Note: the PDK is modified. The flow below ran on IHP SG13G2 with a modified .lib file, in which the cells' delays, pin capacitances and power were randomly rescaled. The results are therefore not those of the original IHP SG13G2. The other PDK files (.lef, .gds, wire RC) are unchanged.

`src/rtl/step_phase_decoder.sv`:
```
// step_phase_decoder: decodes a stepper coil pattern into steps, position, period and stall status
module step_phase_decoder #(
  parameter int POS_W = 16,
  parameter int TIMEOUT_CYCLES = 50_000_000
) (
  input  logic                    clk,
  input  logic                    resetb,
  input  logic [3:0]              phase_in,
  input  logic                    clear,
  output logic                    step_evt,
  output logic                    step_dir,
  output logic                    step_full,
  output logic signed [POS_W-1:0] position,
  output logic [31:0]             period,
  output logic                    period_valid,
  output logic                    illegal_err,
  output logic                    stalled,
  output logic                    locked
);
  typedef enum logic {UNLOCKED, LOCKED} state_t;
  state_t state, state_nx;
  logic [3:0] s1, s2;
  logic legal, off, do_step, fwd, full, set_err;
  logic [2:0] idx, ref_idx, ref_nx, delta;
  logic [POS_W-1:0] inc;
  logic [31:0] cnt;
  logic first_done;
  // Pattern-to-index lookup on the synchronized coil pattern
  always_comb begin
    legal = 1'b1;
    idx = 3'd0;
    case (s2)
      4'b1000: idx = 3'd0;
      4'b1100: idx = 3'd1;
      4'b0100: idx = 3'd2;
      4'b0110: idx = 3'd3;
      4'b0010: idx = 3'd4;
      4'b0011: idx = 3'd5;
      4'b0001: idx = 3'd6;
      4'b1001: idx = 3'd7;
      default: legal = 1'b0;
    endcase
  end
  assign off = s2 == 4'b0000;
  assign delta = idx - ref_idx;
  assign inc = full ? POS_W'(2) : POS_W'(1);
  assign locked = state == LOCKED;
  assign stalled = locked && cnt >= 32'(TIMEOUT_CYCLES);
  // Two-flop synchronizer for the asynchronous coil pattern
  always_ff @(posedge clk or negedge resetb)
    if (!resetb) begin
      s1 <= 4'b0000;
      s2 <= 4'b0000;
    end else begin
      s1 <= phase_in;
      s2 <= s1;
    end
  // Lock state register
  always_ff @(posedge clk or negedge resetb)
    if (!resetb) state <= UNLOCKED;
    else state <= state_nx;
  // Next-state and step classification from the index delta
  always_comb begin
    state_nx = state;
    ref_nx = ref_idx;
    do_step = 1'b0;
    fwd = 1'b0;
    full = 1'b0;
    set_err = 1'b0;
    if (state == UNLOCKED) begin
      if (legal) begin
        state_nx = LOCKED;
        ref_nx = idx;
      end else set_err = !off;
    end else if (!legal) begin
      state_nx = UNLOCKED;
      set_err = !off;
    end else begin
      ref_nx = idx;
      do_step = delta inside {3'd1, 3'd2, 3'd6, 3'd7};
      fwd = delta inside {3'd1, 3'd2};
      full = delta inside {3'd2, 3'd6};
      set_err = delta inside {3'd3, 3'd4, 3'd5};
    end
  end
  // Step outputs, position, cycle counter, period and sticky error
  always_ff @(posedge clk or negedge resetb)
    if (!resetb) begin
      ref_idx <= 3'd0;
      step_evt <= 1'b0;
      step_dir <= 1'b1;
      step_full <= 1'b0;
      position <= '0;
      cnt <= '0;
      first_done <= 1'b0;
      period <= '0;
      period_valid <= 1'b0;
      illegal_err <= 1'b0;
    end else begin
      ref_idx <= ref_nx;
      step_evt <= do_step;
      if (do_step) begin
        step_dir <= fwd;
        step_full <= full;
      end
      if (clear) position <= '0;
      else if (do_step) position <= fwd ? position + inc : position - inc;
      if (state != LOCKED) cnt <= '0;
      else if (do_step) cnt <= 32'd1;
      else if (cnt != '1) cnt <= cnt + 32'd1;
      if (state != LOCKED) first_done <= 1'b0;
      else if (do_step) first_done <= 1'b1;
      if (do_step && first_done) period <= cnt;
      if (state_nx == UNLOCKED) period_valid <= 1'b0;
      else if (do_step && first_done) period_valid <= 1'b1;
      if (set_err) illegal_err <= 1'b1;
    end
endmodule
```
`config.mk`:
```
export PLATFORM = ihp-sg13g2
export DESIGN_NAME = step_phase_decoder
export DESIGN_NICKNAME = d
export VERILOG_FILES = /design/src/rtl/step_phase_decoder.sv
export SDC_FILE = /design/constraint.sdc
export NUM_CORES = 1
export LEC_CHECK = 0
export BUFFER_PORTS_ARGS = -buffer_cell sg13g2_buf_2
export CAP_MARGIN = 20
export CORE_MARGIN = 25
export CORE_UTILIZATION = 49
export DETAILED_ROUTE_END_ITERATION = 8
export GPL_TIMING_DRIVEN = 0
export LIB_FILES = /design/modified/sg13g2_stdcell_typ_1p20V_25C.lib
export PLACE_DENSITY = 0.7
export REMOVE_ABC_BUFFERS = 1
export SLEW_MARGIN = 20
export SYNTH_ARGS = -nofsm -noshare
export SYNTH_HDL_FRONTEND = slang
export SYNTH_SLANG_ARGS = --single-unit
```
`constraint.sdc`:
```
create_clock -name clk -period 2 [get_ports clk]
set_input_delay 0.3 -clock clk [delete_from_list [all_inputs] [get_ports clk]]
set_output_delay 0.3 -clock clk [all_outputs]
set_load 0.005 [all_outputs]
```
`ihp-sg13g2_excerpts/config.mk`:
```
# Some lines of ihp-sg13g2/config.mk
# A value set with ?= is a default, which the design's own settings replace.
export DONT_USE_CELLS += \
sg13g2_lgcp_1 \
sg13g2_sighold \
sg13g2_slgcp_1 \
sg13g2_dfrbp_2
export CORE_MARGIN ?= 17.5
export PLACE_DENSITY ?= 0.65
export MIN_ROUTING_LAYER    ?= Metal2
export MAX_ROUTING_LAYER    ?= Metal5
```
`ihp-sg13g2_excerpts/tech.lef`:
```
# Some lines of ihp-sg13g2/lef/sg13g2_tech.lef
LAYER Metal2
  TYPE ROUTING ;
  DIRECTION VERTICAL ;
  PITCH 0.48 ;
  WIDTH 0.20 ;
END Metal2
LAYER Metal3
  TYPE ROUTING ;
  DIRECTION HORIZONTAL ;
  PITCH 0.42 ;
  WIDTH 0.20 ;
END Metal3
LAYER Metal4
  TYPE ROUTING ;
  DIRECTION VERTICAL ;
  PITCH 0.48 ;
  WIDTH 0.20 ;
END Metal4
LAYER Metal5
  TYPE ROUTING ;
  DIRECTION HORIZONTAL ;
  PITCH 0.42 ;
  WIDTH 0.20 ;
END Metal5
# Some lines of ihp-sg13g2/lef/sg13g2_stdcell.lef
SITE CoreSite
  CLASS CORE ;
  SIZE 0.48 BY 3.78 ;
END CoreSite
```
`ihp-sg13g2_excerpts/setRC.tcl`:
```
# Some lines of ihp-sg13g2/setRC.tcl
# kohm/um and pF/um, for estimates until the routed wires are extracted.
set_layer_rc -layer Metal2 -resistance 2.53519E-03 -capacitance 1.69121E-04
set_layer_rc -layer Metal3 -resistance 1.54329E-03 -capacitance 1.82832E-04
set_layer_rc -layer Metal4 -resistance 6.31424E-04 -capacitance 1.66454E-04
set_layer_rc -layer Metal5 -resistance 6.84051E-04 -capacitance 8.57431E-05
set_wire_rc -signal -resistance 2.07259E-03 -capacitance 1.73072E-04
set_wire_rc -clock -resistance 2.48603E-03 -capacitance 1.44812E-04
```
`ihp-sg13g2_excerpts/modified/cells.lib`:
```
/* Modified .lib (not the original IHP SG13G2 values) */
/* Excerpt of the modified library that the flow read. It holds, for a selection of cell families,
   the type with the most instances after synthesis of the first run. It also covers part of the
   worst setup path after layout of the first run. Some of that path's arcs have their delay table,
   with only the index points near the path's slews and loads. Where several tables fit an arc's
   edges, the slowest sets its delay; tables that set no delay on this path are left out. Further
   tables are examples, with their first few index points only. Everything else is left out. */
/* /design/modified/sg13g2_stdcell_typ_1p20V_25C.lib (modified) */
library (sg13g2_stdcell_typ_1p20V_25C) {
  delay_model : table_lookup;
  capacitive_load_unit (1,pf);
  leakage_power_unit : "1pW";
  time_unit : "1ns";
  voltage_unit : "1V";
  nom_voltage : 1.2;
  power_lut_template (POWER_7x7ds1) {
    variable_1 : input_transition_time;
    variable_2 : total_output_net_capacitance;
  }
  lu_table_template (TIMING_DELAY_7x7ds1) {
    variable_1 : input_net_transition;
    variable_2 : total_output_net_capacitance;
  }
  power_lut_template (passive_POWER_7x1ds1) {
    variable_1 : input_transition_time;
  }
  cell (sg13g2_a21oi_1) {
    area : 9.072;
    cell_leakage_power : 125.925;
    pin (Y) {
      direction : "output";
      function : "!((A1*A2)+B1)";
    }
    pin (A1) {
      direction : "input";
      capacitance : 0.00337559;
      rise_capacitance : 0.00334423;
      fall_capacitance : 0.00340695;
    }
    pin (A2) {
      direction : "input";
      capacitance : 0.00341543;
      rise_capacitance : 0.00346732;
      fall_capacitance : 0.00336354;
    }
    pin (B1) {
      direction : "input";
      capacitance : 0.00322368;
      rise_capacitance : 0.00330266;
      fall_capacitance : 0.00314472;
    }
  }
  cell (sg13g2_a221oi_1) {
    area : 14.5152;
    pin (Y) {
      direction : "output";
      function : "!((A1*A2)+(B1*B2)+C1)";
      timing () {
        related_pin : "A2";
        timing_sense : negative_unate;
        timing_type : combinational;
        when : "(A1 * B1 * !B2 * !C1)";
        cell_rise (TIMING_DELAY_7x7ds1) {
          index_1 ("0.0186, 0.0966");
          index_2 ("0.001, 0.0234");
          values ( \
            "0.145904, 0.391483", \
            "0.183132, 0.430258" \
          );
        }
      }
    }
    pin (A1) {
      direction : "input";
      capacitance : 0.00332254;
      rise_capacitance : 0.0032942;
      fall_capacitance : 0.00335087;
    }
    pin (A2) {
      direction : "input";
      capacitance : 0.00336277;
      rise_capacitance : 0.00341685;
      fall_capacitance : 0.00330869;
    }
    pin (B1) {
      direction : "input";
      capacitance : 0.00327547;
      rise_capacitance : 0.00326616;
      fall_capacitance : 0.00328479;
    }
    pin (B2) {
      direction : "input";
      capacitance : 0.00338306;
      rise_capacitance : 0.00345548;
      fall_capacitance : 0.00331065;
    }
    pin (C1) {
      direction : "input";
      capacitance : 0.00319861;
      rise_capacitance : 0.00328537;
      fall_capacitance : 0.00311184;
    }
  }
  cell (sg13g2_and2_1) {
    area : 9.072;
    cell_leakage_power : 141.738;
    pin (X) {
      direction : "output";
      function : "(A*B)";
      timing () {
        related_pin : "A";
        timing_sense : positive_unate;
        timing_type : combinational;
        cell_rise (TIMING_DELAY_7x7ds1) {
          index_1 ("0.0186, 0.0966, 0.174");
          index_2 ("0.001, 0.0234, 0.039");
          values ( \
            "0.0875127, 0.178308, 0.235996", \
            "0.130003, 0.222083, 0.279671", \
            "0.157887, 0.251057, 0.308943" \
          );
        }
      }
    }
    pin (A) {
      direction : "input";
      capacitance : 0.00256799;
      rise_capacitance : 0.00256981;
      fall_capacitance : 0.00256615;
    }
    pin (B) {
      direction : "input";
      capacitance : 0.00256148;
      rise_capacitance : 0.00261539;
      fall_capacitance : 0.00250757;
    }
  }
  cell (sg13g2_buf_1) {
    area : 7.2576;
    cell_leakage_power : 113.627;
    pin (X) {
      direction : "output";
      function : "A";
    }
    pin (A) {
      direction : "input";
      capacitance : 0.00251236;
      rise_capacitance : 0.00254493;
      fall_capacitance : 0.0024798;
    }
  }
  cell (sg13g2_buf_8) {
    area : 23.5872;
    pin (X) {
      direction : "output";
      function : "A";
      timing () {
        related_pin : "A";
        timing_sense : positive_unate;
        timing_type : combinational;
        cell_fall (TIMING_DELAY_7x7ds1) {
          index_1 ("0.0186, 0.0966, 0.174");
          index_2 ("0.001, 0.1872");
          values ( \
            "0.0561063, 0.11444", \
            "0.0891762, 0.148586", \
            "0.111194, 0.17253" \
          );
        }
      }
    }
    pin (A) {
      direction : "input";
      capacitance : 0.00950802;
      rise_capacitance : 0.00966682;
      fall_capacitance : 0.00934922;
    }
  }
  cell (sg13g2_dfrbpq_1) {
    area : 48.9888;
    cell_leakage_power : 699.407;
    pin (Q) {
      direction : "output";
      function : "IQ";
    }
    pin (CLK) {
      direction : "input";
      capacitance : 0.0026035;
      rise_capacitance : 0.00279119;
      fall_capacitance : 0.00238453;
      internal_power () {
        rise_power (passive_POWER_7x1ds1) {
          index_1 ("0.0186, 0.0966");
          values ( \
            "0.00950025, 0.00916803" \
          );
        }
      }
    }
    pin (D) {
      direction : "input";
      capacitance : 0.00133444;
      rise_capacitance : 0.00132496;
      fall_capacitance : 0.00134394;
    }
    pin (RESET_B) {
      direction : "input";
      capacitance : 0.00478146;
      rise_capacitance : 0.00479079;
      fall_capacitance : 0.00477368;
    }
    ff (IQ,IQN) {
      clear : "RESET_B'";
      clocked_on : "CLK";
      next_state : "D";
    }
  }
  cell (sg13g2_dfrbpq_2) {
    area : 50.8032;
    pin (Q) {
      direction : "output";
      function : "IQ";
      timing () {
        related_pin : "CLK";
        timing_sense : non_unate;
        timing_type : rising_edge;
        cell_fall (TIMING_DELAY_7x7ds1) {
          index_1 ("0.0186, 0.0966");
          index_2 ("0.001, 0.0468");
          values ( \
            "0.148448, 0.20396", \
            "0.181892, 0.23734" \
          );
        }
      }
    }
    pin (CLK) {
      direction : "input";
      capacitance : 0.00261232;
      rise_capacitance : 0.00280033;
      fall_capacitance : 0.00239297;
    }
    pin (D) {
      direction : "input";
      capacitance : 0.00133788;
      rise_capacitance : 0.00132853;
      fall_capacitance : 0.00134725;
    }
    pin (RESET_B) {
      direction : "input";
      capacitance : 0.00482288;
      rise_capacitance : 0.00483262;
      fall_capacitance : 0.00481476;
    }
    ff (IQ,IQN) {
      clear : "RESET_B'";
      clocked_on : "CLK";
      next_state : "D";
    }
  }
  cell (sg13g2_inv_1) {
    area : 5.4432;
    cell_leakage_power : 114.036;
    pin (Y) {
      direction : "output";
      function : "!(A)";
      timing () {
        related_pin : "A";
        timing_sense : negative_unate;
        timing_type : combinational;
        cell_rise (TIMING_DELAY_7x7ds1) {
          index_1 ("0.0186, 0.0966");
          index_2 ("0.001, 0.0234");
          values ( \
            "0.0189195, 0.0781051", \
            "0.0366467, 0.117189" \
          );
        }
      }
    }
    pin (A) {
      direction : "input";
      capacitance : 0.00243733;
      rise_capacitance : 0.00248132;
      fall_capacitance : 0.00239335;
    }
  }
  cell (sg13g2_mux2_1) {
    area : 18.144;
    cell_leakage_power : 258.656;
    pin (X) {
      direction : "output";
      function : "(!S*A0)+(S*A1)";
      timing () {
        related_pin : "S";
        timing_sense : negative_unate;
        timing_type : combinational;
        when : "(A0 * !A1)";
        cell_fall (TIMING_DELAY_7x7ds1) {
          index_1 ("0.174, 0.3294");
          index_2 ("0.001, 0.0234, 0.039");
          values ( \
            "0.286034, 0.383546, 0.437415", \
            "0.331197, 0.428849, 0.48257" \
          );
        }
      }
      internal_power () {
        related_pin : "S";
        rise_power (POWER_7x7ds1) {
          index_1 ("0.0186, 0.0966");
          index_2 ("0.001, 0.0234");
          values ( \
            "0.00662604, 0.00690388", \
            "0.00655936, 0.00682311" \
          );
        }
      }
    }
    pin (A0) {
      direction : "input";
      capacitance : 0.00300299;
      rise_capacitance : 0.00304885;
      fall_capacitance : 0.00295713;
    }
    pin (A1) {
      direction : "input";
      capacitance : 0.00311538;
      rise_capacitance : 0.00316105;
      fall_capacitance : 0.00306971;
    }
    pin (S) {
      direction : "input";
      capacitance : 0.00545433;
      rise_capacitance : 0.00550432;
      fall_capacitance : 0.00540435;
    }
  }
  cell (sg13g2_nand3_1) {
    area : 9.072;
    cell_leakage_power : 136.88;
    pin (Y) {
      direction : "output";
      function : "!(A*B*C)";
      timing () {
        related_pin : "A";
        timing_sense : negative_unate;
        timing_type : combinational;
        cell_fall (TIMING_DELAY_7x7ds1) {
          index_1 ("0.0186, 0.0966");
          index_2 ("0.001, 0.0234");
          values ( \
            "0.0579871, 0.237921", \
            "0.0916352, 0.286547" \
          );
        }
      }
    }
    pin (A) {
      direction : "input";
      capacitance : 0.00336933;
      rise_capacitance : 0.00341142;
      fall_capacitance : 0.00332725;
    }
    pin (B) {
      direction : "input";
      capacitance : 0.0035211;
      rise_capacitance : 0.00364444;
      fall_capacitance : 0.00339776;
    }
    pin (C) {
      direction : "input";
      capacitance : 0.00348563;
      rise_capacitance : 0.00362729;
      fall_capacitance : 0.00334397;
    }
  }
  cell (sg13g2_nor2_1) {
    area : 7.2576;
    cell_leakage_power : 77.9481;
    pin (Y) {
      direction : "output";
      function : "!(A+B)";
      internal_power () {
        related_pin : "B";
        rise_power (POWER_7x7ds1) {
          index_1 ("0.0186, 0.0966");
          index_2 ("0.001, 0.0234, 0.039");
          values ( \
            "0.00257644, 0.00305833, 0.00306122", \
            "0.00248022, 0.00276618, 0.00280715" \
          );
        }
      }
    }
    pin (A) {
      direction : "input";
      capacitance : 0.00304068;
      rise_capacitance : 0.00301218;
      fall_capacitance : 0.00306918;
    }
    pin (B) {
      direction : "input";
      capacitance : 0.00291906;
      rise_capacitance : 0.00299277;
      fall_capacitance : 0.00284534;
    }
  }
  cell (sg13g2_nor4_2) {
    area : 21.7728;
    pin (Y) {
      direction : "output";
      function : "!(A+B+C+D)";
      timing () {
        related_pin : "A";
        timing_sense : negative_unate;
        timing_type : combinational;
        cell_rise (TIMING_DELAY_7x7ds1) {
          index_1 ("0.0186, 0.0966, 0.174");
          index_2 ("0.001, 0.0468");
          values ( \
            "0.0889632, 0.308891", \
            "0.109328, 0.329696", \
            "0.122651, 0.345323" \
          );
        }
      }
    }
    pin (A) {
      direction : "input";
      capacitance : 0.00575888;
      rise_capacitance : 0.00569235;
      fall_capacitance : 0.0058254;
    }
    pin (B) {
      direction : "input";
      capacitance : 0.00571716;
      rise_capacitance : 0.00569981;
      fall_capacitance : 0.0057345;
    }
    pin (C) {
      direction : "input";
      capacitance : 0.00567206;
      rise_capacitance : 0.00570015;
      fall_capacitance : 0.00564397;
    }
    pin (D) {
      direction : "input";
      capacitance : 0.00553397;
      rise_capacitance : 0.00571868;
      fall_capacitance : 0.00534926;
    }
  }
  cell (sg13g2_o21ai_1) {
    area : 9.072;
    cell_leakage_power : 206.423;
    pin (Y) {
      direction : "output";
      function : "!((A1+A2)*B1)";
      timing () {
        related_pin : "A2";
        timing_sense : negative_unate;
        timing_type : combinational;
        cell_rise (TIMING_DELAY_7x7ds1) {
          index_1 ("0.0966, 0.174, 0.3294");
          index_2 ("0.001, 0.0234");
          values ( \
            "0.105477, 0.30239", \
            "0.13025, 0.344154", \
            "0.165991, 0.42179" \
          );
        }
      }
    }
    pin (A1) {
      direction : "input";
      capacitance : 0.00306811;
      rise_capacitance : 0.0031524;
      fall_capacitance : 0.00298382;
    }
    pin (A2) {
      direction : "input";
      capacitance : 0.00303995;
      rise_capacitance : 0.00321006;
      fall_capacitance : 0.00286983;
    }
    pin (B1) {
      direction : "input";
      capacitance : 0.00292076;
      rise_capacitance : 0.00300265;
      fall_capacitance : 0.00283887;
    }
  }
  cell (sg13g2_or2_1) {
    area : 9.072;
    cell_leakage_power : 171.194;
    pin (X) {
      direction : "output";
      function : "(A+B)";
      timing () {
        related_pin : "A";
        timing_sense : positive_unate;
        timing_type : combinational;
        cell_rise (TIMING_DELAY_7x7ds1) {
          index_1 ("0.0186, 0.0966");
          index_2 ("0.001, 0.0234, 0.039");
          values ( \
            "0.054112, 0.117447, 0.159143", \
            "0.0897892, 0.153627, 0.195373" \
          );
        }
      }
    }
    pin (A) {
      direction : "input";
      capacitance : 0.00192563;
      rise_capacitance : 0.00191825;
      fall_capacitance : 0.00193299;
    }
    pin (B) {
      direction : "input";
      capacitance : 0.00179175;
      rise_capacitance : 0.00183219;
      fall_capacitance : 0.00175131;
    }
  }
  cell (sg13g2_xnor2_1) {
    area : 14.5152;
    pin (Y) {
      direction : "output";
      function : "!(A^B)";
      timing () {
        related_pin : "B";
        timing_sense : non_unate;
        timing_type : combinational;
        cell_fall (TIMING_DELAY_7x7ds1) {
          index_1 ("0.0186, 0.0966, 0.174");
          index_2 ("0.001, 0.0234");
          values ( \
            "0.0429709, 0.141158", \
            "0.0695565, 0.178774", \
            "0.0858226, 0.210822" \
          );
        }
      }
    }
    pin (A) {
      direction : "input";
      capacitance : 0.00652128;
      rise_capacitance : 0.00655978;
      fall_capacitance : 0.00648278;
    }
    pin (B) {
      direction : "input";
      capacitance : 0.00590244;
      rise_capacitance : 0.00592715;
      fall_capacitance : 0.00587773;
    }
  }
  cell (sg13g2_xor2_1) {
    area : 14.5152;
    cell_leakage_power : 186.665;
    pin (X) {
      direction : "output";
      function : "(A^B)";
    }
    pin (A) {
      direction : "input";
      capacitance : 0.00666451;
      rise_capacitance : 0.00674383;
      fall_capacitance : 0.00658518;
    }
    pin (B) {
      direction : "input";
      capacitance : 0.00595731;
      rise_capacitance : 0.00605145;
      fall_capacitance : 0.00586316;
    }
  }
}
```
# results with the modified .lib
== Word-level counts from Yosys, hierarchy flattened ==
Cells that the tools add are included.

* Register bits after elaboration: 98
* Word-level logic and storage cells: 70
* Output and inout port bits: 55

* $add $sub $neg: 4
* Equality and inequality tests: 19
* $lt $le $gt $ge: 1
* Multiplexer cells: 23
* Reductions and logical operators: 10

{| class="wikitable"
|+ Operators by type and width
! kind !! number
|-
| 2-to-1 mux 32 bit || 3
|-
| 2-to-1 mux 16 bit || 3
|-
| adder 32 x 1 -> 32 bit (second input constant) || 1
|-
| greater-or-equal comparator 32 x 26 -> 1 bit (second input constant) || 1
|-
| inequality test 32 bit (second input constant) || 1
|-
| one-hot mux 3 bit (7 select lines) || 1
|-
| adder 16 x 2 -> 16 bit || 1
|-
| subtractor 16 x 2 -> 16 bit || 1
|-
| 2-to-1 mux 1 bit || 15
|-
| equality test 3 bit (second input constant) || 4
|-
| equality test 4 bit (second input constant) || 3
|-
| equality test 4 x 2 -> 1 bit (second input constant) || 2
|-
| equality test 4 x 3 -> 1 bit (second input constant) || 2
|-
| OR reduction 8 bit || 1
|-
| equality test 3 x 2 -> 1 bit (second input constant) || 2
|-
| nonzero test 2 bit || 3
|-
| equality test 4 x 1 -> 1 bit (second input constant) || 1
|-
| zero test 4 bit || 1
|-
| nonzero test 4 bit || 1
|-
| equality test 3 x 1 -> 1 bit (second input constant) || 1
|-
| inequality test 3 x 1 -> 1 bit (second input constant) || 1
|-
| nonzero test 3 bit || 1
|-
| subtractor 3 bit || 1
|-
| logical AND 1 bit || 2
|-
| 4 further kinds || 4
|}

== Logic depth before layout (Yosys ltp) ==
Gate-level depths: netlist of the first run.

* Word-level depth: 12
* Gate-level depth with buffers: 13
* Depth with buffers taken out: 9

== Worst setup path after synthesis of the first run ==
No wires, ideal clock.

* Kind: flip-flop to flip-flop
* From: reg s2[3]
* To: reg position[12]
* Buffers on the path: 1
* Arrival time: 1.861 ns
* Stages on the path, launching flop included: 10
* Library setup time: 0.109 ns
* Setup slack: 0.030 ns
* Clock period less this slack: 1.970 ns
* Cell sequence: dfrbpq_1 -> buf_8 -> nand2b_2 -> a21o_1 -> a221oi_1 -> xnor2_1 -> nor4_2 -> nand3_1 -> mux2_1 -> mux2_1

* Word-level cells in the longest chain between the ends: 12
* Elaborated cells between the ends (all ways): 32
* Classes of those cells: add/sub (3); eq/ne (12); mux (12); reduce/logical (5)

{| class="wikitable"
|+ RTL lines
! item !! RTL line !! source
|-
| from (decl) || 22 || <nowiki>logic [3:0] s1, s2;</nowiki>
|-
| from (signal assigned) || 53 || <nowiki>s2 <= 4'b0000;</nowiki>
|-
| from (signal assigned) || 56 || <nowiki>s2 <= s1;</nowiki>
|-
| equality test 4 bit (tied with other cells) || 32 || <nowiki>case (s2)</nowiki>
|-
| one-hot mux 3 bit (7 select lines) || 32 ||
|-
| subtractor 3 bit || 45 || <nowiki>assign delta = idx - ref_idx;</nowiki>
|-
| equality test 3 x 2 -> 1 bit / equality test 3 bit (equally long branches) || 80, 81, 82 ||
|-
| nonzero test 2 bit || 82 || <nowiki>full = delta inside {3'd2, 3'd6};</nowiki>
|-
| 2-to-1 mux 1 bit || 75 || <nowiki>end else if (!legal) begin</nowiki>
|-
| 2-to-1 mux 1 bit || 70 || <nowiki>if (state == UNLOCKED) begin</nowiki>
|-
| 2-to-1 mux 2 bit || 46 || <nowiki>assign inc = full ? POS_W'(2) : POS_W'(1);</nowiki>
|-
| subtractor 16 x 2 -> 16 bit / adder 16 x 2 -> 16 bit (equally long branches) || 107 || <nowiki>else if (do_step) position <= fwd ? position + inc : position - inc;</nowiki>
|-
| 2-to-1 mux 16 bit (2 in series) || 107 ||
|-
| 2-to-1 mux 16 bit || 106 || <nowiki>if (clear) position <= '0;</nowiki>
|-
| to (signal assigned) || 107 ||
|-
| to (decl) || 13 || <nowiki>output logic signed [POS_W-1:0] position,</nowiki>
|}

Several ways; a longest one is shown, not always the timed one. The select of a mux whose other input is x is not followed.
A chain may end at the register's enable or synchronous reset.

== Final worst setup path of the first run ==
* From: reg s2[3]
* To: reg position[13]

The elaborated chain is that of the path after synthesis.

== Cells and area after synthesis of the first run, for the excerpt's cell types ==
{| class="wikitable"
|+ Instances and area
! library cell !! number !! area (um2)
|-
| dfrbpq_1 || 98 || 4,800.9
|-
| nor2_1 || 57 || 413.7
|-
| mux2_1 || 43 || 780.2
|-
| nand3_1 || 34 || 308.4
|-
| xor2_1 || 25 || 362.9
|-
| a21oi_1 || 23 || 208.7
|-
| o21ai_1 || 20 || 181.4
|-
| inv_1 || 20 || 108.9
|-
| buf_1 || 19 || 137.9
|-
| and2_1 || 16 || 145.2
|-
| xnor2_1 || 10 || 145.2
|-
| buf_8 || 7 || 165.1
|-
| a221oi_1 || 7 || 101.6
|-
| or2_1 || 7 || 63.5
|-
| nor4_2 || 2 || 43.5
|-
| other types (21) || 140 || 1,460.3
|-
| all cells || 528 || 9,427.4
|}

== Slew, load and delay along the final worst setup path of the first run ==
Extracted parasitics: loads include the wires, and delays are computed at the effective capacitance, not at the whole load.

* Kind: flip-flop to flip-flop
* Launch clock arrival: 0.3034 ns

{| class="wikitable"
|+ Arcs
! library cell !! arc !! edges !! wire delay to the input (ns) !! slew at the input (ns) !! fanout !! load capacitance (pF) !! cell delay (ns) !! arrival at the output (ns)
|-
| dfrbpq_2 || CLK to Q || rise to fall || 0.0000 || 0.0331 || 2 || 0.0139 || 0.1703 || 0.4737
|-
| buf_8 || A to X || fall to fall || 0.0001 || 0.0306 || 3 || 0.0279 || 0.0695 || 0.5433
|-
| buf_16 || A to X || fall to fall || 0.0006 || 0.0229 || 5 || 0.0231 || 0.0614 || 0.6053
|-
| nand2b_2 || A_N to Y || fall to fall || 0.0006 || 0.0182 || 3 || 0.0116 || 0.1427 || 0.7486
|-
| a21o_1 || A1 to X || fall to fall || 0.0001 || 0.0666 || 1 || 0.0052 || 0.1504 || 0.8991
|-
| a221oi_1 || A2 to Y || fall to rise || 0.0000 || 0.0408 || 1 || 0.0036 || 0.1845 || 1.0837
|-
| buf_2 || A to X || rise to rise || 0.0000 || 0.1425 || 2 || 0.0116 || 0.1108 || 1.1945
|-
| xnor2_1 || B to Y || rise to fall || 0.0001 || 0.0348 || 2 || 0.0154 || 0.1127 || 1.3073
|-
| nor4_2 || A to Y || fall to rise || 0.0001 || 0.1207 || 2 || 0.0117 || 0.1650 || 1.4725
|-
| buf_4 || A to X || rise to rise || 0.0001 || 0.1300 || 2 || 0.0158 || 0.1225 || 1.5952
|-
| buf_8 || A to X || rise to rise || 0.0003 || 0.0332 || 2 || 0.0120 || 0.0598 || 1.6553
|-
| nand3_1 || A to Y || rise to fall || 0.0001 || 0.0180 || 2 || 0.0093 || 0.1242 || 1.7796
|-
| o21ai_1 || A2 to Y || fall to rise || 0.0002 || 0.1321 || 1 || 0.0114 || 0.2118 || 1.9916
|-
| mux2_1 || S to X || rise to fall || 0.0002 || 0.1839 || 1 || 0.0031 || 0.2979 || 2.2897
|}

* Arrival time: 2.2897 ns
* Required time: 2.1948 ns
* Setup slack: -0.0949 ns

# results with the modified .lib
==> results of run 1 <==
## flip-flops by register name, summed over array words and instances (netlist names), 3 cells and up
signal / flops
s2: 4
position: 16
s1: 4
ref_idx: 3
cnt: 32
period: 32
## layer usage
layer	vias up	wire length, um	GRT usage, %
Metal1	2254	-	-
Metal2	1974	10400	17.9
Metal3	150	7540	10.2
Metal4	0	630	0.0745
Metal5	-	0	0
## final cells by class
class / instances / share of cell area [%]
clock buffers: 31 / 4.58
inverters: 21 / 1.06
multi-input cells: 373 / 36.8
flip-flops and latches: 98 / 42.5
repair buffers: 180 / 15.0
## timing repair
| item | in CTS | in global routing |
|---|---|---|
| resized for setup | 43 | 38 |
| setup buffers | 55 | 24 |
| pin swaps | 21 | 22 |
| endpoints found under the setup margin | 86 | 77 |
## cell usage after synthesis, drive strengths merged, types with 9 or more instances
master,number
a21oi,23
xnor2,10
nand2,29
xor2,25
and2,16
and3,11
nand3,34
buf,36
inv,21
nor2b,15
dfrbpq,98
nand2b,9
nor3,16
o21ai,20
nor2,58
mux2,43
nand4,15
## worst min-delay path by stage
stage / to / slack [ns] / cells after the start
6_report: s1[0] / 0.07 / 1
3_3_place_gp: s2[2] / 0.16 / 0
5_1_grt: s1[0] / 0.05 / 1
4_1_cts: s1[0] / 0.06 / 1
3_5_place_dp: s2[0] / 0.17 / 0
2_1_floorplan: s2[0] / 0.16 / 0
## power groups by stage
stage               sequential [mW]  combinational (mW)  clock (mW)
floorplan                      2.55               0.371           0
global placement               2.57               0.567           0
detailed placement             2.55               0.649           0
CTS                            2.53               0.744        1.41
global route                   2.55               0.883        1.48
finish                         2.54               0.807        1.38
## per-stage QoR
stage | hold slack [ns] | instances | power (mW) | TNS, ns
6_report | 0.0723 | 703 | 4.72 | -1.50
5_1_grt | 0.0483 | 703 | 4.91 | -8.25
4_1_cts | 0.0570 | 686 | 4.69 | -0.00639
3_5_place_dp | 0.165 | 604 | 3.20 | -61.47
3_3_place_gp | 0.165 | 553 | 3.14 | -89.25
2_1_floorplan | 0.163 | 492 | 2.92 | -30.35
## cells by family after synthesis
logic type      share of synthesized area [%]
buf+inv                                  5.81
flops                                    50.9
mux                                      8.28
simple gates                             22.5
xor+xnor                                 5.39
compound gates                           7.10
==> flow_summary.yaml, run 1 <==
worst_setup_path:
  critPathLaunchType: "flip-flop"
  cp_common_cell: "buf_8"
  critical_path.cell_chain: "buf_8 -> buf_16 -> nand2b_2 -> a21o_1 -> a221oi_1 -> buf_2 -> xnor2_1 -> nor4_2 -> buf_4 -> buf_8 -> nand3_1 -> o21ai_1 -> mux2_1"
  worst-path-buf-inv: 5
  path_max_fanout: 5
  rr_startpoint: "s2[3]"
  ff2ff_setup_slack_ns: -0.09
  rr_worst_depth: 13
  crit_required_ns: 2.19
  cpLargestDelayFamily: "compound AO/OA/AOI/OAI gates"
  end_kind: "flip-flop"
  cp_num_cells: 13
  cp_slowest_cell: "mux2_1"
  arrival_ns: 2.29
  r2r-end: "position[13]"
  slowest_delay_ns: 0.30
  crit_end: "position[13]"
  crit_type: "reg2reg"
  setup.worst_path.start: "s2[3]"
clock_network:
  ctsHoldBuffers: 0
  htree_levels: 4
  clkTransAtPathRegs_ns: 0.03
  cts_tree: "built"
  cts_buffers: 17
  cts_root_buf: "buf_4"
  clk_latency_ns: 0.31
  numClockSinks: 98
  clockBufferDepth: 2
finish:
  finish.net_count: 698
  final_cell_mix: "dfrbpq_1, buf_2, buf_1, nor2_1, mux2_1"
  fillers: 954
  seqCellArea_um2: 4810
  mostFrequentLayoutCell: "dfrbpq_1"
  drive_gt1_share_pct: 23.2
  multiInputGateArea_um2: 4170
  fin_area_um2: 11300
  syn_to_final_growth_pct: 20.1
  utilization_pct: 60.2
  num_antenna_cells: 0
global_route:
  antenna_found_initial: 0
  grt_pass1_vias: 4434
  overflow: 0
  grt_max_degree: 17
  grt_pass1_wl_um: 28900
  grt_use_total_pct: 6.82
placement:
  gp_congestion: 0.496
  hpwl_um: 12900
  portBuffers: 61
  placed_area_um2: 9920
  place_ws_ns: -1.13
routing:
  drt_iter0_drc: 250
  routed_wl_um: 18600
  vias: 4378
  viasPerCell: 6.23
  drcViolationCount: 0
  wire_per_inst_um: 26.4
  first_pass_iters: 4
  antenna_left: 0
timing:
  fmax_ghz: 0.477
  drv_fanout: 1
  clock_skew_ns: 0.00923
  finalSetupViolations: 27
  period_minus_slack_ns: 2.09
  max-slew-margin-rel_pct: 88.1
  fin_crit_sh_pct: 105
  worst_pin_slew_ns: 0.299
  hold_viol_final: 0
  finalMaxSlewViolations: 0
  worst_slack_ns: -0.0949
  grt_setup_unrepaired: "yes"
floorplan:
  die_h_um: 189
  nWellTaps: 0
  start_util_pct: 50.1
  die_w_um: 189
  dieArea_um2: 35600
  pin_count: 62
  coreArea_um2: 18800
  rows: 36
power_and_ir_drop:
  clkPwrFrac_pct: 29.2
  combPwrFrac_pct: 17.1
  p_sw_mw: 1.03
  internal_power_mw: 3.70
  p_seq_share_pct: 53.8
  power_density_nw_per_um2: 417
  switching_share_pct: 21.7
  power.leakage_nw: 942
  ir_worst_vdd_v: 0.00570
yosys:
  synth_top_area_share_pct: 50.9
  synthFlopType: "dfrbpq_1"
  yosys.area.top_type: "dfrbpq_1"
  synth_seq_cells: 98
  syn_area_um2: 9430
  synth_cells: 528
  syn_area_per_cell_um2: 17.9
  synth_cell_types: 36
  ys_top_cells_by_area: "dfrbpq_1, mux2_1, nor2_1"
  ys_warn_count: 1
  ys_seq_area_share_pct: 50.9
min_path:
  worstHoldStart: "phase_in[0]"
  worstHoldPathType: "in2reg"
outcome:
  status: "finished with violations"
  violations: "max-fanout violations, negative setup slack"
job:
  maxCapViolations: 0
Power figures use the tool's default switching activity.
==> run 2: changes to the inputs <==
--- a/config.mk
+++ b/config.mk
@@ -8,11 +8,11 @@
 export BUFFER_PORTS_ARGS = -buffer_cell sg13g2_buf_2
 export CAP_MARGIN = 20
 export CORE_MARGIN = 25
-export CORE_UTILIZATION = 49
+export CORE_UTILIZATION = 53
 export DETAILED_ROUTE_END_ITERATION = 8
 export GPL_TIMING_DRIVEN = 0
 export LIB_FILES = /design/modified/sg13g2_stdcell_typ_1p20V_25C.lib
-export PLACE_DENSITY = 0.7
+export PLACE_DENSITY = 0.75
 export REMOVE_ABC_BUFFERS = 1
 export SLEW_MARGIN = 20
 export SYNTH_ARGS = -nofsm -noshare
# results with the modified .lib
==> run 2 against run 1 <==
Effect of this change: the run still ends with max-fanout violations, negative setup slack unresolved; die area down 5.6%; clock power hardly changed; first-iteration DRC count rose by 54%; utilization up 8.7 points; power grew 3.2%; routed wire length increased by 3.9%; worst setup slack got worse by 0.024 ns; design area is 3.7% higher; register-to-register slack worse by 0.02 ns; hold slack worse by 0.0078 ns; highest routed layer is now Metal5.
==> flow_summary.yaml, run 2 (same netlist as run 1, synthesis figures left out) <==
global_route:
  grt_pass1_wl_um: 28600
  antenna_found_initial: 0
  overflow: 0
  grt_use_total_pct: 7.29
  grt_max_degree: 17
  grt_pass1_vias: 4317
finish:
  fin_cells: 702
  final_cell_mix: "buf_2, dfrbpq_1, buf_1, nor2_1, mux2_1"
  num_antenna_cells: 0
  syn_to_final_growth_pct: 24.5
  drive_gt1_share_pct: 27.4
  reg_top3: "cnt x32, period x32, position x16"
  fin_area_um2: 11700
  mostFrequentLayoutCell: "buf_2"
  finish.net_count: 697
routing:
  vias: 4466
  drt_iter0_drc: 385
  metal2_length_um: 10700
  routed-wl-metal3_um: 7360
  routed_wl_um: 19300
  wl_metal4_um: 1220
  viasPerCell: 6.36
  first_pass_iters: 5
  antenna_left: 0
  wire_per_inst_um: 27.5
  drcViolationCount: 0
clock_network:
  clk_latency_ns: 0.31
  numClockSinks: 98
  htree_levels: 4
  ctsHoldBuffers: 0
  clkTransAtPathRegs_ns: 0.03
  cts_tree: "built"
  clockBufferDepth: 2
  cts_root_buf: "buf_4"
  cts_buffers: 17
outcome:
  status: "finished with violations"
  violations: "max-fanout violations, negative setup slack"
timing:
  grt_setup_unrepaired: "yes"
  worst_slack_ns: -0.119
  finalMaxSlewViolations: 0
  fmax_ghz: 0.472
  worst_pin_slew_ns: 0.272
  fin_tns_setup_ns: -2.31
  hold_viol_final: 0
  period_minus_slack_ns: 2.12
  drv_fanout: 1
  finalSetupViolations: 41
  max-slew-margin-rel_pct: 89.2
  fin_crit_sh_pct: 106
  clock_skew_ns: 0.00542
worst_setup_path:
  critPathLaunchType: "flip-flop"
  arrival_ns: 2.32
  crit_required_ns: 2.20
  crit_type: "reg2reg"
  path_max_fanout: 8
  end_kind: "flip-flop"
power_and_ir_drop:
  clkPwrFrac_pct: 28.3
  ir_worst_vdd_v: 0.00306
  power_density_nw_per_um2: 415
  power.leakage_nw: 698
  switching_share_pct: 22.0
  combPwrFrac_pct: 19.6
  p_sw_mw: 1.07
  internal_power_mw: 3.80
  p_seq_share_pct: 52.1
placement:
  placed_area_um2: 9920
  hpwl_um: 13000
  gp_congestion: 0.491
  place_ws_ns: -0.920
  dp_cells: 604
  portBuffers: 61
floorplan:
  dieArea_um2: 33600
  nWellTaps: 0
  die_h_um: 183
  rows: 34
  coreArea_um2: 17000
  start_util_pct: 55.4
  die_w_um: 183
  pin_count: 62
job:
  maxCapViolations: 0
min_path:
  worstHoldPathType: "in2reg"
run 2: cell count changes in the layout (fill, tap and decap cells not counted), moves of 2 or more:
cell,delta
nor3_1,-3
buf_2,+3
buf_4,-2
nor3_2,+3
buf_8,+3
nor2_2,+9
buf_16,+8
buf_1,-13
nor2_1,-9
run 2: worst paths after layout:
check | start | endpoint | slack, ns | cells after the start
worst min register to register | s1[2] | s2[2] | 0.17 | 0
worst max-delay path | ref_idx[0] | position[13] | -0.12 | 15
max in group asynchronous | resetb | period[13] | 1.08 | 5
worst max register to register | ref_idx[0] | position[13] | -0.12 | 15
worst min-delay path | phase_in[3] | s1[3] | 0.06 | 1
min in group asynchronous | resetb | position[9] | 0.31 | 2
run 2: repair_timing:
item	4_1_cts	5_1_grt
pin swaps	22	49
setup buffers	50	25
endpoints found under the setup margin	86	81
gates resized for setup	32	95
run 2: routing by layer:
metal	GRT usage, %	up-vias	share of wire, %
Metal5	0	-	0.083
Metal2	20.0	2030	55
Metal3	10.2	194	38
Metal1	-	2240	-
Metal4	0.0400	2	6.3
run 2: worst max-delay path, stage by stage, from the launching register on:
cell      delay [ns]
dfrbpq_2        0.18
buf_4           0.11
nand2b_2        0.14
o21ai_1         0.10
a221oi_1        0.26
o21ai_1         0.19
buf_1           0.10
buf_1           0.06
buf_1           0.05
buf_1           0.05
buf_1           0.05
buf_1           0.07
or4_1           0.24
nand3_1         0.09
o21ai_1         0.10
mux2_1          0.23
run 2: power by group through the flow:
stage / Clock [mW] / Combinational (mW) / Sequential [mW]
global placement: 0 / 0.565 / 2.57
detailed placement: 0 / 0.651 / 2.55
CTS: 1.40 / 0.752 / 2.53
global route: 1.48 / 1.04 / 2.55
floorplan: 0 / 0.371 / 2.55
finish: 1.38 / 0.957 / 2.54
run 2: final cells by class:
| type | count | area, um^2 |
|---|---|---|
| inverters | 21 | 122 |
| clock buffers | 31 | 519 |
| flip-flops and latches | 98 | 4820 |
| repair buffers | 179 | 2040 |
| fillers | 752 | 5290 |
| multi-input cells | 373 | 4240 |
run 2: metrics by stage:
step | util, % | hold slack (ns) | total power, mW
2_1_floorplan | - | 0.163 | 2.92
3_3_place_gp | 56.1 | 0.164 | 3.14
3_5_place_dp | 58.3 | 0.165 | 3.20
4_1_cts | 64.2 | 0.0491 | 4.68
5_1_grt | 68.9 | 0.0317 | 5.07
6_report | 68.9 | 0.0645 | 4.87
==> run 3: changes to the inputs <==
--- a/config.mk
+++ b/config.mk
@@ -7,8 +7,10 @@
 export LEC_CHECK = 0
 export BUFFER_PORTS_ARGS = -buffer_cell sg13g2_buf_2
 export CAP_MARGIN = 20
+export CELL_PAD_IN_SITES_DETAIL_PLACEMENT = 1
+export CELL_PAD_IN_SITES_GLOBAL_PLACEMENT = 1
 export CORE_MARGIN = 25
-export CORE_UTILIZATION = 53
+export CORE_UTILIZATION = 43
 export DETAILED_ROUTE_END_ITERATION = 8
 export GPL_TIMING_DRIVEN = 0
 export LIB_FILES = /design/modified/sg13g2_stdcell_typ_1p20V_25C.lib
# results with the modified .lib
==> run 3 against run 2 <==
Effect of this change: the flow still finishes with violations (max-fanout violations, negative setup slack); design area up 2.6%; cell count is 1.9% higher; sequential power hardly changed; die area grew 17%; clock power increased by 59%; largest cell class unchanged.
==> flow_summary.yaml, run 3 (same netlist as run 1, synthesis figures left out) <==
timing:
  fin_tns_setup_ns: -0.0775
  finalSetupViolations: 3
  period_minus_slack_ns: 2.04
  worst_pin_slew_ns: 0.247
  max-slew-margin-rel_pct: 90.1
  worst_slack_ns: -0.0364
  finalMaxSlewViolations: 0
  hold_ws_ns: 0.0941
  fin_crit_sh_pct: 102
  grt_setup_unrepaired: "yes"
  hold_viol_final: 0
  fmax_ghz: 0.491
  drv_fanout: 1
  clock_skew_ns: 0.0172
routing:
  wire_per_inst_um: 28.9
  drcViolationCount: 0
  viasPerCell: 6.27
  drt_iter0_drc: 260
  antenna_left: 0
  vias: 4481
  routed_wl_um: 20700
  first_pass_iters: 4
clock_network:
  clockBufferDepth: 2
  numClockSinks: 98
  clk_latency_ns: 0.28
  htree_levels: 4
  clkTransAtPathRegs_ns: 0.03
  cts_root_buf: "buf_8"
  cts_buffers: 17
  cts_tree: "built"
finish:
  finish.net_count: 710
  drive_gt1_share_pct: 25.9
  mostFrequentLayoutCell: "buf_2"
  fillers: 1350
  multiInputGateArea_um2: 4220
  seqCellArea_um2: 4810
  num_antenna_cells: 0
  final_cell_mix: "buf_2, dfrbpq_1, buf_1, nor2_1, mux2_1"
  syn_to_final_growth_pct: 27.8
  reg_top3: "cnt x32, period x32, position x16"
  fin_area_um2: 12000
  utilization_pct: 56.9
outcome:
  status: "finished with violations"
  violations: "max-fanout violations, negative setup slack"
placement:
  placed_area_um2: 9930
  hpwl_um: 14400
  gp_congestion: 0.494
  portBuffers: 61
worst_setup_path:
  cp_num_cells: 13
  cp_slowest_cell: "mux2_1"
  ff2ff_setup_slack_ns: -0.04
  worst-path-buf-inv: 5
  rr_worst_depth: 13
  rr_startpoint: "s2[3]"
  critPathLaunchType: "flip-flop"
  cpLargestDelayFamily: "compound AO/OA/AOI/OAI gates"
  setup.worst_path.start: "s2[3]"
  arrival_ns: 2.19
  r2r-end: "position[13]"
  crit_type: "reg2reg"
  path_max_fanout: 8
  end_kind: "flip-flop"
  crit_end: "position[13]"
  slowest_delay_ns: 0.28
  critical_path.cell_chain: "buf_8 -> buf_8 -> a22oi_1 -> nand3_1 -> buf_2 -> a21oi_1 -> o21ai_1 -> nor4_2 -> buf_4 -> nand3_1 -> buf_2 -> o21ai_1 -> mux2_1"
  crit_required_ns: 2.16
min_path:
  worstHoldStart: "phase_in[3]"
  worstHoldPathType: "in2reg"
  whs_path_depth: 1
power_and_ir_drop:
  power_density_nw_per_um2: 470
  ir_worst_vdd_v: 0.00540
  power.leakage_nw: 1010
floorplan:
  start_util_pct: 44.5
  rows: 38
  nWellTaps: 0
  dieArea_um2: 39200
  die_h_um: 198
  pin_count: 62
  die_w_um: 198
  coreArea_um2: 21200
job:
  maxCapViolations: 0
global_route:
  grt_use_total_pct: 6.75
  overflow: 0
  grt_pass1_vias: 4446
  antenna_found_initial: 0
  grt_max_degree: 17
  grt_pass1_wl_um: 30500
==> run 3: per-layer routing <==
layer	wire length (um)	vias up	GRT usage, %
Metal3	8140	90	9.52
Metal2	12000	2120	18.4
Metal1	-	2271	-
Metal4	566	0	0.0565
Metal5	0	-	0
==> run 3: report_power, final <==
group | total (mW) | switching (mW) | internal (mW)
Sequential | 2.55 | 0.102 | 2.44
Combinational | 0.922 | 0.462 | 0.460
Clock | 2.19 | 0.618 | 1.57
Total | 5.66 | 1.18 | 4.47
==> run 3: per-stage QoR <==
step           worst slack (ns)  cells  power, mW
5_1_grt                  -0.173    715       5.86
4_1_cts                 0.00182    665       5.51
3_3_place_gp              -1.39    553       3.15
6_report                -0.0364    715       5.66
3_5_place_dp             -0.972    606       3.22
2_1_floorplan            -0.681    492       2.92
==> run 3: timing repair <==
item | 4_1_cts | 5_1_grt
endpoints found under the hold margin | 0 | 0
pin swaps | 18 | 40
setup buffers | 32 | 54
hold buffers | 0 | 0
resized for setup | 44 | 73
setup endpoints to repair | 86 | 80
==> run 3: worst min-delay path by stage <==
stage / endpoint / slack (ns)
after global placement: s2[3] / 0.16
after global routing: s1[3] / 0.05
after CTS: s1[3] / 0.07
after detailed placement: s2[2] / 0.16
final: s1[3] / 0.09
after floorplan: s2[0] / 0.16
==> run 3: cell type report <==
cell class                 instances  share of cell area, %
clock buffer                      31                   7.28
inverter                          21                   1.01
multi-input combinational        373                   35.0
sequential                        98                   40.0
timing repair buffer             192                   16.7
